[src/rtl/segmented_pkg.sv]
// Shared types and widths for the segmented RISC-V core pipeline registers.
package segmented_pkg;

  localparam int unsigned XLEN_DEF       = 32;
  localparam int unsigned REG_ADDR_W_DEF = 5;
  localparam int unsigned FUNC3_W        = 3;
  localparam int unsigned CNT_W          = 32;

  typedef struct packed {
    logic branch;
    logic mem_read;
    logic mem_write;
    logic reg_write;
    logic mem_to_reg;
  } ex_mem_ctrl_t;

  typedef struct packed {
    logic                      valid;
    ex_mem_ctrl_t              ctrl;
    logic [FUNC3_W-1:0]        func3;
    logic [XLEN_DEF-1:0]       alu_result;
    logic                      alu_zero;
    logic [XLEN_DEF-1:0]       rs2_data;
    logic [XLEN_DEF-1:0]       branch_target;
    logic [REG_ADDR_W_DEF-1:0] rd;
  } ex_mem_t;

endpackage

[src/rtl/pipe_reg_sf.sv]
// Generic pipeline register with async active-high reset, stall (hold) and flush (clear).
module pipe_reg_sf #(
  parameter int unsigned WIDTH = 1
) (
  input  logic             clk,
  input  logic             rst,
  input  logic             stall_i,
  input  logic             flush_i,
  input  logic [WIDTH-1:0] d_i,
  output logic [WIDTH-1:0] q_o
);

  logic [WIDTH-1:0] data_q;
  logic [WIDTH-1:0] data_d;

  // Flush wins over stall so a squashed instruction never survives a busy MEM stage.
  always_comb begin
    data_d = d_i;
    if (flush_i) begin
      data_d = '0;
    end else if (stall_i) begin
      data_d = data_q;
    end
  end

  always_ff @(posedge clk or posedge rst) begin
    if (rst) begin
      data_q <= '0;
    end else begin
      data_q <= data_d;
    end
  end

  assign q_o = data_q;

endmodule

[src/rtl/ex_mem_stage_register.sv]
// EX/MEM pipeline register with stall/flush, valid tracking and bubble gating.
// Optional stall/flush performance counters are enabled with EX_MEM_PERF_CNT_EN.
module ex_mem_stage_register
  import segmented_pkg::*;
#(
  parameter int unsigned XLEN       = XLEN_DEF,
  parameter int unsigned REG_ADDR_W = REG_ADDR_W_DEF
) (
  input  logic                  clk,
  input  logic                  rst,
  input  logic                  stall_in,
  input  logic                  flush_in,
  input  logic                  valid_in,
  input  logic                  branch_in,
  input  logic                  mem_read_in,
  input  logic                  mem_write_in,
  input  logic                  reg_write_in,
  input  logic                  mem_to_reg_in,
  input  logic [FUNC3_W-1:0]    func_3_bits_in,
  input  logic [XLEN-1:0]       alu_result_in,
  input  logic                  alu_zero_in,
  input  logic [XLEN-1:0]       rs2_data_in,
  input  logic [XLEN-1:0]       branch_target_in,
  input  logic [REG_ADDR_W-1:0] rd_in,
  output logic                  valid_out,
  output logic                  branch_out,
  output logic                  mem_read_out,
  output logic                  mem_write_out,
  output logic                  reg_write_out,
  output logic                  mem_to_reg_out,
  output logic [FUNC3_W-1:0]    func_3_bits_out,
  output logic [XLEN-1:0]       alu_result_out,
  output logic                  alu_zero_out,
  output logic [XLEN-1:0]       rs2_data_out,
  output logic [XLEN-1:0]       branch_target_out,
  output logic [REG_ADDR_W-1:0] rd_out,
  output logic [CNT_W-1:0]      stall_cnt_out,
  output logic [CNT_W-1:0]      flush_cnt_out
);

  localparam int unsigned STAGE_W = $bits(ex_mem_t);

  ex_mem_t ex_mem_d;
  ex_mem_t ex_mem_q;

  // Control bits are gated by valid so a bubble can never write memory or the register file.
  always_comb begin
    ex_mem_d                 = '0;
    ex_mem_d.valid           = valid_in;
    ex_mem_d.ctrl.branch     = valid_in & branch_in;
    ex_mem_d.ctrl.mem_read   = valid_in & mem_read_in;
    ex_mem_d.ctrl.mem_write  = valid_in & mem_write_in;
    ex_mem_d.ctrl.reg_write  = valid_in & reg_write_in;
    ex_mem_d.ctrl.mem_to_reg = valid_in & mem_to_reg_in;
    ex_mem_d.func3           = func_3_bits_in;
    ex_mem_d.alu_result      = XLEN_DEF'(alu_result_in);
    ex_mem_d.alu_zero        = alu_zero_in;
    ex_mem_d.rs2_data        = XLEN_DEF'(rs2_data_in);
    ex_mem_d.branch_target   = XLEN_DEF'(branch_target_in);
    ex_mem_d.rd              = REG_ADDR_W_DEF'(rd_in);
  end

  pipe_reg_sf #(
    .WIDTH (STAGE_W)
  ) u_stage_reg (
    .clk     (clk),
    .rst     (rst),
    .stall_i (stall_in),
    .flush_i (flush_in),
    .d_i     (ex_mem_d),
    .q_o     (ex_mem_q)
  );

  assign valid_out         = ex_mem_q.valid;
  assign branch_out        = ex_mem_q.ctrl.branch;
  assign mem_read_out      = ex_mem_q.ctrl.mem_read;
  assign mem_write_out     = ex_mem_q.ctrl.mem_write;
  assign reg_write_out     = ex_mem_q.ctrl.reg_write;
  assign mem_to_reg_out    = ex_mem_q.ctrl.mem_to_reg;
  assign func_3_bits_out   = ex_mem_q.func3;
  assign alu_result_out    = XLEN'(ex_mem_q.alu_result);
  assign alu_zero_out      = ex_mem_q.alu_zero;
  assign rs2_data_out      = XLEN'(ex_mem_q.rs2_data);
  assign branch_target_out = XLEN'(ex_mem_q.branch_target);
  assign rd_out            = REG_ADDR_W'(ex_mem_q.rd);

`ifdef EX_MEM_PERF_CNT_EN
  logic [CNT_W-1:0] stall_cnt_q;
  logic [CNT_W-1:0] stall_cnt_d;
  logic [CNT_W-1:0] flush_cnt_q;
  logic [CNT_W-1:0] flush_cnt_d;

  // Only stalls that hold a real instruction count; both counters saturate.
  always_comb begin
    stall_cnt_d = stall_cnt_q;
    flush_cnt_d = flush_cnt_q;
    if (stall_in && !flush_in && ex_mem_q.valid && (stall_cnt_q != '1)) begin
      stall_cnt_d = stall_cnt_q + CNT_W'(1);
    end
    if (flush_in && (flush_cnt_q != '1)) begin
      flush_cnt_d = flush_cnt_q + CNT_W'(1);
    end
  end

  always_ff @(posedge clk or posedge rst) begin
    if (rst) begin
      stall_cnt_q <= '0;
      flush_cnt_q <= '0;
    end else begin
      stall_cnt_q <= stall_cnt_d;
      flush_cnt_q <= flush_cnt_d;
    end
  end

  assign stall_cnt_out = stall_cnt_q;
  assign flush_cnt_out = flush_cnt_q;
`else
  assign stall_cnt_out = '0;
  assign flush_cnt_out = '0;
`endif

endmodule

[config.mk]
export PLATFORM = asap7
export DESIGN_NAME = ex_mem_stage_register
export DESIGN_NICKNAME = d
export VERILOG_FILES = /design/src/rtl/segmented_pkg.sv /design/src/rtl/pipe_reg_sf.sv /design/src/rtl/ex_mem_stage_register.sv
export SDC_FILE = /design/constraint.sdc
export NUM_CORES = 1
export LEC_CHECK = 0
export ABC_AREA = 1
export BUFFER_PORTS_ARGS = -buffer_cell BUFx2_ASAP7_75t_R
export CAP_MARGIN = 10
export CELL_PAD_IN_SITES_DETAIL_PLACEMENT = 0
export CELL_PAD_IN_SITES_GLOBAL_PLACEMENT = 1
export CORE_MARGIN = 1
export CORE_UTILIZATION = 40
export CORNER = BC
export CTS_BUF_LIST = BUFx4_ASAP7_75t_R BUFx8_ASAP7_75t_R
export DETAILED_ROUTE_END_ITERATION = 7
export PLACE_DENSITY_LB_ADDON = 0.25
export SKIP_CTS_REPAIR_TIMING = 1
export SKIP_LAST_GASP = 1
export SYNTH_ARGS = -nofsm -noshare
export SYNTH_HDL_FRONTEND = slang
export SYNTH_SLANG_ARGS = --single-unit
[constraint.sdc]
# times in ps, capacitances in fF
create_clock -name clk -period 470 [get_ports clk]
set_input_delay 23.5 -clock clk [delete_from_list [all_inputs] [get_ports clk]]
set_output_delay 23.5 -clock clk [all_outputs]
set_load 1 [all_outputs]
==> impl_metrics.tcl, run 1 <==
set metrics [dict create \
    finalClockSkew_ps 0 \
    end_kind "flip-flop" \
    cts_tree "built" \
    power_leakage_nw 42.41 \
    syn_avg_cell_area_sq_um 0.1430 \
    hold_path_class "primary input to flip-flop" \
    root_buffer "BUFx4" \
    synthDistinctLibCells 15 \
    rows 51 \
    synth_top_area_share_pct 54.18 \
    wire_per_inst_um 1.629 \
    cts_buffer_depth 2 \
    syn_inst 543 \
    path_clk_slew_ps 22 \
    vias_per_cell 5.400 \
    seq_area_frac_synth_pct 54.18 \
    slew_headroom_pct 27.56 \
    coreArea_sq_um 191.1 \
    post-synth-top-area-cell "DFFASRHQNx1" \
    cp-start-kind "primary input" \
    io_buffers 225 \
    ys_ff_latch 111 \
    grt.total_usage_pct 8.303 \
    finalSetupViolCount 0 \
    grt_overflow 0 \
    fin_crit_sh_pct 43.48 \
    areaGrowthSynthToFinish_pct 45.22 \
    cts_made_buffers 9 \
    worstPathMaxFanout 54 \
    dpl_cell_area_sq_um 96.69 \
    violations "hold timing" \
    drt_iter0_markers 122 \
    htreeDepth 3 \
    maxCapViolCount 0 \
    n_antenna_cell 0 \
    drc_errors 0 \
    design.die.area_sq_um 253.9 \
    die_h_um 15.93 \
    worstPathArrival_ps 246 \
    finalHoldViolCount 17 \
    rsz0062_at_grt "false" \
    maxSlewViolCount 0 \
    setup_tns_ps 0 \
    fmax_mhz 4894 \
    netlist_top_cells_area "DFFASRHQNx1, OAI22x1, INVx1" \
    ys_warn_count 1 \
    setup.worst_path.class "primary input to flip-flop" \
    clock_latency_ps 49 \
    netlist_area_sq_um 77.67 \
    finalWorstPathRequiredPeriod_ps 204.3 \
    crit_required_ps 512 \
    final_area_sq_um 112.8 \
    ant_nets 0 \
    irDropWorstVdd_uv 1818 \
    numClockSinks 111 \
    tightest_slew_ps 231.8 \
    routed_wl_um 1912 \
    status "complete, but fails checks" \
    n_fill_cell 1019 \
    nets 1182 \
    die_x_um 15.93 \
    drive_gt1_share_pct 41.79 \
    power_density_nw_per_um2 5663 \
    initial_core_util_pct 40.64 \
    place.gp.congestion 0.5655 \
    drt_first_pass_iters 3 \
    grt_pass1_vias 5336 \
    vias 6340 \
    whs_ps -16.84 \
    boundaryPins 290 \
    largest_reg_flops 111 \
    hpwl_um 1362 \
    grt_max_degree 66 \
    grt_pass1_wl_um 2663 \
]
[stage by stage]
stage	cells	power [mW]	setup slack, ps	util [%]	hold WS, ps
2_1_floorplan	716	0.3768	241.5	-	22.99
3_3_place_gp	962	0.4098	224.0	50.60	35.26
3_5_place_dp	962	0.4108	220.6	50.60	35.64
4_1_cts	978	0.6073	272.4	51.54	-20.50
5_1_grt	1174	0.6631	263.2	59.02	-18.82
6_report	1174	0.6387	265.7	59.02	-16.84
[final timing paths]
check / startpoint / end / slack [ps] / depth (start not counted)
setup / recovery: stall_in / u_stage_reg.q_o[61] / 266 / 4
setup reg to reg: u_stage_reg.q_o[106] / u_stage_reg.q_o[106] / 388 / 3
hold reg to reg: u_stage_reg.q_o[20] / u_stage_reg.q_o[20] / 38 / 1
max in group asynchronous: rst / u_stage_reg.q_o[46] / 325 / 3
min in group asynchronous: rst / u_stage_reg.q_o[42] / -2 / 2
hold / removal: rs2_data_in[19] / u_stage_reg.q_o[56] / -17 / 3
[power by group]
part / internal [mW] / total (mW) / switching (mW)
Clock: 0.0872 / 0.199 / 0.111
Sequential: 0.255 / 0.272 / 0.0168
Combinational: 0.0808 / 0.168 / 0.0873
[worst max-delay path, stage by stage]
cell,delay [ps]
BUFx2,24
NAND2x2,100
BUFx3,60
OAI22x1,16
[final cells by class]
class	count	area [sq um]	share of cell area (%)
tap	102	2.974	2.637
sequential	111	42.08	37.31
inverter	224	9.871	8.751
clock buffer	14	1.648	1.461
clock inverter	2	0.1604	0.1422
multi-input combinational	119	17.19	15.24
timing repair buffer	427	31.22	27.68
tie	175	7.655	6.786
[cells in the mapped netlist (all sizes together)]
cell         n
DFFASRHQN  111
OAI21        6
TIEHI        1
OAI22      105
NOR2         1
BUF         87
TIELO        1
NAND3        5
INV        224
NAND2        2
[metal layers]
metal	track usage, %	vias up	routed length, um
M7	0	-	0
M2	18.22	3270	657
M4	4.812	168	260
M3	14.27	489	851
M6	0	0	0
M5	4.210	0	142
M1	-	2413	-
[cell usage in the layout (no fill, tap or decap)]
| cell | netlist | final |
|---|---|---|
| NOR2x2 | 1 | 1 |
| INVx4 | 0 | 1 |
| NAND3x1 | 5 | 5 |
| INVx1 | 222 | 221 |
| NAND2x1 | 1 | 1 |
| OAI21x1 | 6 | 6 |
| BUFx2 | 70 | 421 |
| BUFx3 | 5 | 6 |
| NAND2x2 | 1 | 1 |
| TIELOx1 | 1 | 64 |
| INVx2 | 0 | 1 |
| OAI22x1 | 105 | 105 |
| BUFx8 | 0 | 3 |
| BUFx4 | 0 | 11 |
| TIEHIx1 | 1 | 111 |
| DFFASRHQNx1 | 111 | 111 |
| INVx3 | 2 | 3 |
[cell families (layout without fill, tap and decap cells)]
kind of cell | count (synthesis) | after routing | share of synthesized area [%]
buffers and inverters | 311 | 667 | 23.58
and+or+nand+nor | 8 | 8 | 1.521
DFF | 111 | 111 | 54.18
AOI/OAI and AO/OA | 111 | 111 | 20.61
other | 2 | 175 | 0.1126
(Power assumes the default switching activity.)
==> inputs of run 2 (changes only) <==
--- a/config.mk
+++ b/config.mk
@@ -5,13 +5,13 @@
 export SDC_FILE = /design/constraint.sdc
 export NUM_CORES = 1
 export LEC_CHECK = 0
-export ABC_AREA = 1
+export ABC_AREA = 0
 export BUFFER_PORTS_ARGS = -buffer_cell BUFx2_ASAP7_75t_R
 export CAP_MARGIN = 10
 export CELL_PAD_IN_SITES_DETAIL_PLACEMENT = 0
 export CELL_PAD_IN_SITES_GLOBAL_PLACEMENT = 1
 export CORE_MARGIN = 1
-export CORE_UTILIZATION = 40
+export CORE_UTILIZATION = 34
 export CORNER = BC
 export CTS_BUF_LIST = BUFx4_ASAP7_75t_R BUFx8_ASAP7_75t_R
 export DETAILED_ROUTE_END_ITERATION = 7
==> constraint.sdc (replaced) <==
# times in ps, capacitances in fF
create_clock -name clk -period 180 [get_ports clk]
set_input_delay 9 -clock clk [delete_from_list [all_inputs] [get_ports clk]]
set_output_delay 9 -clock clk [all_outputs]
set_load 1 [all_outputs]
==> run 2 against run 1 <==
  * The run still ends with hold timing unresolved
  * Total power grew to 2.7 times the previous value
  * Sequential share of layout area shrank 3.7 points
  * Non-clock buffer count grew 31
  * Utilization shrank 8.4 points
  * Routed wire length grew 12%
  * Final cell count grew 12%
  * Via count grew 10%
  * Flip-flop and latch count is the same
  * Synthesized area grew 9.8%
  * Sequential power grew 150%
  * Critical path type is now flip-flop to output port
  * Largest cell class unchanged
==> impl_metrics.tcl, run 2 <==
set metrics [dict create \
    status "complete, but fails checks" \
    violations "hold timing" \
    ys_warn_count 1 \
    routed_wl_um 2150 \
    ant_nets 0 \
    rows 58 \
    final_cell_count_no_fill 1318 \
    final_common_cell "BUFx2" \
    postLayoutCoreUtil_pct 50.65 \
    synth-simple-area-share_pct 22.39 \
    die_x_um 17.83 \
    drt_first_pass_iters 3 \
    setup.worst_path.class "flip-flop to output port" \
    crit_required_ps 171 \
    power_leakage_nw 65.91 \
    drc_errors 0 \
    yosys-top-cells-count "AND2x2, INVx1, DFFASRHQNx1" \
    fin_crit_sh_pct 71.66 \
    cts_buffer_depth 2 \
    initial_core_util_pct 34.52 \
    rsz0062_at_grt "false" \
    grt.total_usage_pct 7.529 \
    netlist_area_sq_um 85.25 \
    final_cell_mix "BUFx2, AND2x2, INVx1, DFFASRHQNx1, TIEHIx1" \
    grt_pass1_vias 5930 \
    finalWorstSetupSlack_ps 51.01 \
    hold_path_class "primary input to flip-flop" \
    finalWorstPathRequiredPeriod_ps 129.0 \
    synthDistinctLibCells 16 \
    root_buffer "BUFx4" \
    seq_area_frac_synth_pct 49.36 \
    synth_xor_xnor_area_share_pct 0 \
    synth_ff_type "DFFASRHQNx1" \
    cp_top_family "flip-flops" \
    synth_top_area_share_pct 49.36 \
    grt_pass1_wl_um 3060 \
    clock_latency_ps 50 \
    grt_overflow 0 \
    tightest_slew_ps 164.3 \
    syn_avg_cell_area_sq_um 0.1304 \
    worstPathMaxFanout 2 \
    worstPathArrival_ps 120 \
    nets 1312 \
    finalHoldViolCount 8 \
    slew_headroom_pct 48.66 \
    finalSetupViolCount 0 \
    areaGrowthSynthToFinish_pct 46.71 \
    die_h_um 17.83 \
    synthAdderAreaFrac_pct 0 \
    setup_tns_ps 0 \
    synth_comb_area_leader "simple AND/OR/NAND/NOR gates" \
    maxSlewViolCount 0 \
    slowest_delay_ps 43 \
    fmax_mhz 7752 \
    cts_made_buffers 9 \
    n_antenna_cell 0 \
    drive_gt1_share_pct 66.47 \
    grt_max_degree 112 \
    cp-start-kind "flip-flop" \
    cts_tree "built" \
    post-synth-top-area-cell "DFFASRHQNx1" \
    dpl_worst_slack_ps 40.03 \
    hpwl_um 1475 \
    async_reset_ff_share_pct 100.0 \
    design.die.area_sq_um 318.1 \
    largest_reg_flops 111 \
    vias_per_cell 5.308 \
    crit_buf_inv 2 \
    htreeDepth 3 \
    syn_inst 654 \
    place.gp.congestion 0.5357 \
    finalClockSkew_ps 0 \
    io_buffers 225 \
    netlist_top_cells_area "DFFASRHQNx1, AND2x2, OA21x2" \
    power_density_nw_per_um2 13810 \
    synth_compound_area_share_pct 13.25 \
    coreArea_sq_um 246.9 \
    cpMaxStageDelayCell "DFFASRHQNx1" \
    synthMostInstantiatedCell "AND2x2" \
    drt_iter0_markers 87 \
    whs_ps -15.03 \
    end_kind "output port" \
    maxCapViolCount 0 \
    vias 6996 \
    wire_per_inst_um 1.631 \
    boundaryPins 290 \
    ys_ff_latch 111 \
    cp_cell_sequence "INVx1, BUFx2" \
    path_clk_slew_ps 26 \
    irDropWorstVdd_uv 5565 \
    placed_cells 1081 \
    numClockSinks 111 \
    n_fill_cell 1400 \
]
-- run 2: per-layer routing --
metal	track usage, %	vias up	routed length, um	part of all wire (%)
M2	16.69	3602	820	38
M4	4.249	164	243	11
M5	3.775	0	125	5.8
M7	0	-	0	0
M3	12.97	447	961	45
M6	0	0	0	0
M1	-	2783	-	-
-- run 2: final cells by class --
| class | instances | area (sq um) | share of cell area, % |
|---|---|---|---|
| Clock buffer | 12 | 1.371 | 1.096 |
| Clock inverter | 4 | 0.6561 | 0.5246 |
| Inverter | 114 | 5.045 | 4.034 |
| Multi-Input combinational cell | 328 | 30.38 | 24.29 |
| Sequential cell | 111 | 42.08 | 33.64 |
| Tap cell | 116 | 3.383 | 2.705 |
| Tie cell | 175 | 7.655 | 6.120 |
| Timing Repair Buffer | 458 | 34.50 | 27.58 |
-- run 2: final timing paths --
kind | from | endpoint | slack [ps] | depth (start not counted)
hold / removal | rd_in[1] | u_stage_reg.q_o[1] | -15 | 3
setup / recovery | u_stage_reg.q_o[82] | alu_result_out[12] | 51 | 2
hold reg to reg | u_stage_reg.q_o[100] | u_stage_reg.q_o[100] | 55 | 2
max in group asynchronous | rst | u_stage_reg.q_o[17] | 126 | 6
setup reg to reg | u_stage_reg.q_o[108] | u_stage_reg.q_o[108] | 76 | 4
min in group asynchronous | rst | u_stage_reg.q_o[39] | 6 | 6
-- run 2: metrics by stage --
stage	total power [mW]	hold slack, ps	cell area [sq um]
CTS	1.637	-23.83	109.0
detailed placement	1.109	34.37	106.9
global route	1.799	-18.32	125.1
floorplan	1.000	23.02	92.83
global placement	1.108	33.43	106.9
finish	1.728	-15.03	125.1
-- run 2: worst register-to-register path, stage delays in order (launching register included) --
cell and delay, ps:
DFFASRHQNx1 42, INVx1 10, AND3x1 18, OR2x2 14, BUFx2 12
-- run 2: cell families after synthesis --
| kind of cell | Yosys count |
|---|---|
| AND/OR/NAND/NOR | 218 |
| buffers and inverters | 213 |
| flip-flops | 111 |
| AO/OA/AOI/OAI | 110 |
| other | 2 |
-- run 2: report_power, final --
group / switching (mW) / total, mW / internal [mW]
clock network: 0.328 / 0.533 / 0.205
logic: 0.225 / 0.525 / 0.300
registers: 0.0145 / 0.670 / 0.656
total: 0.568 / 1.73 / 1.16
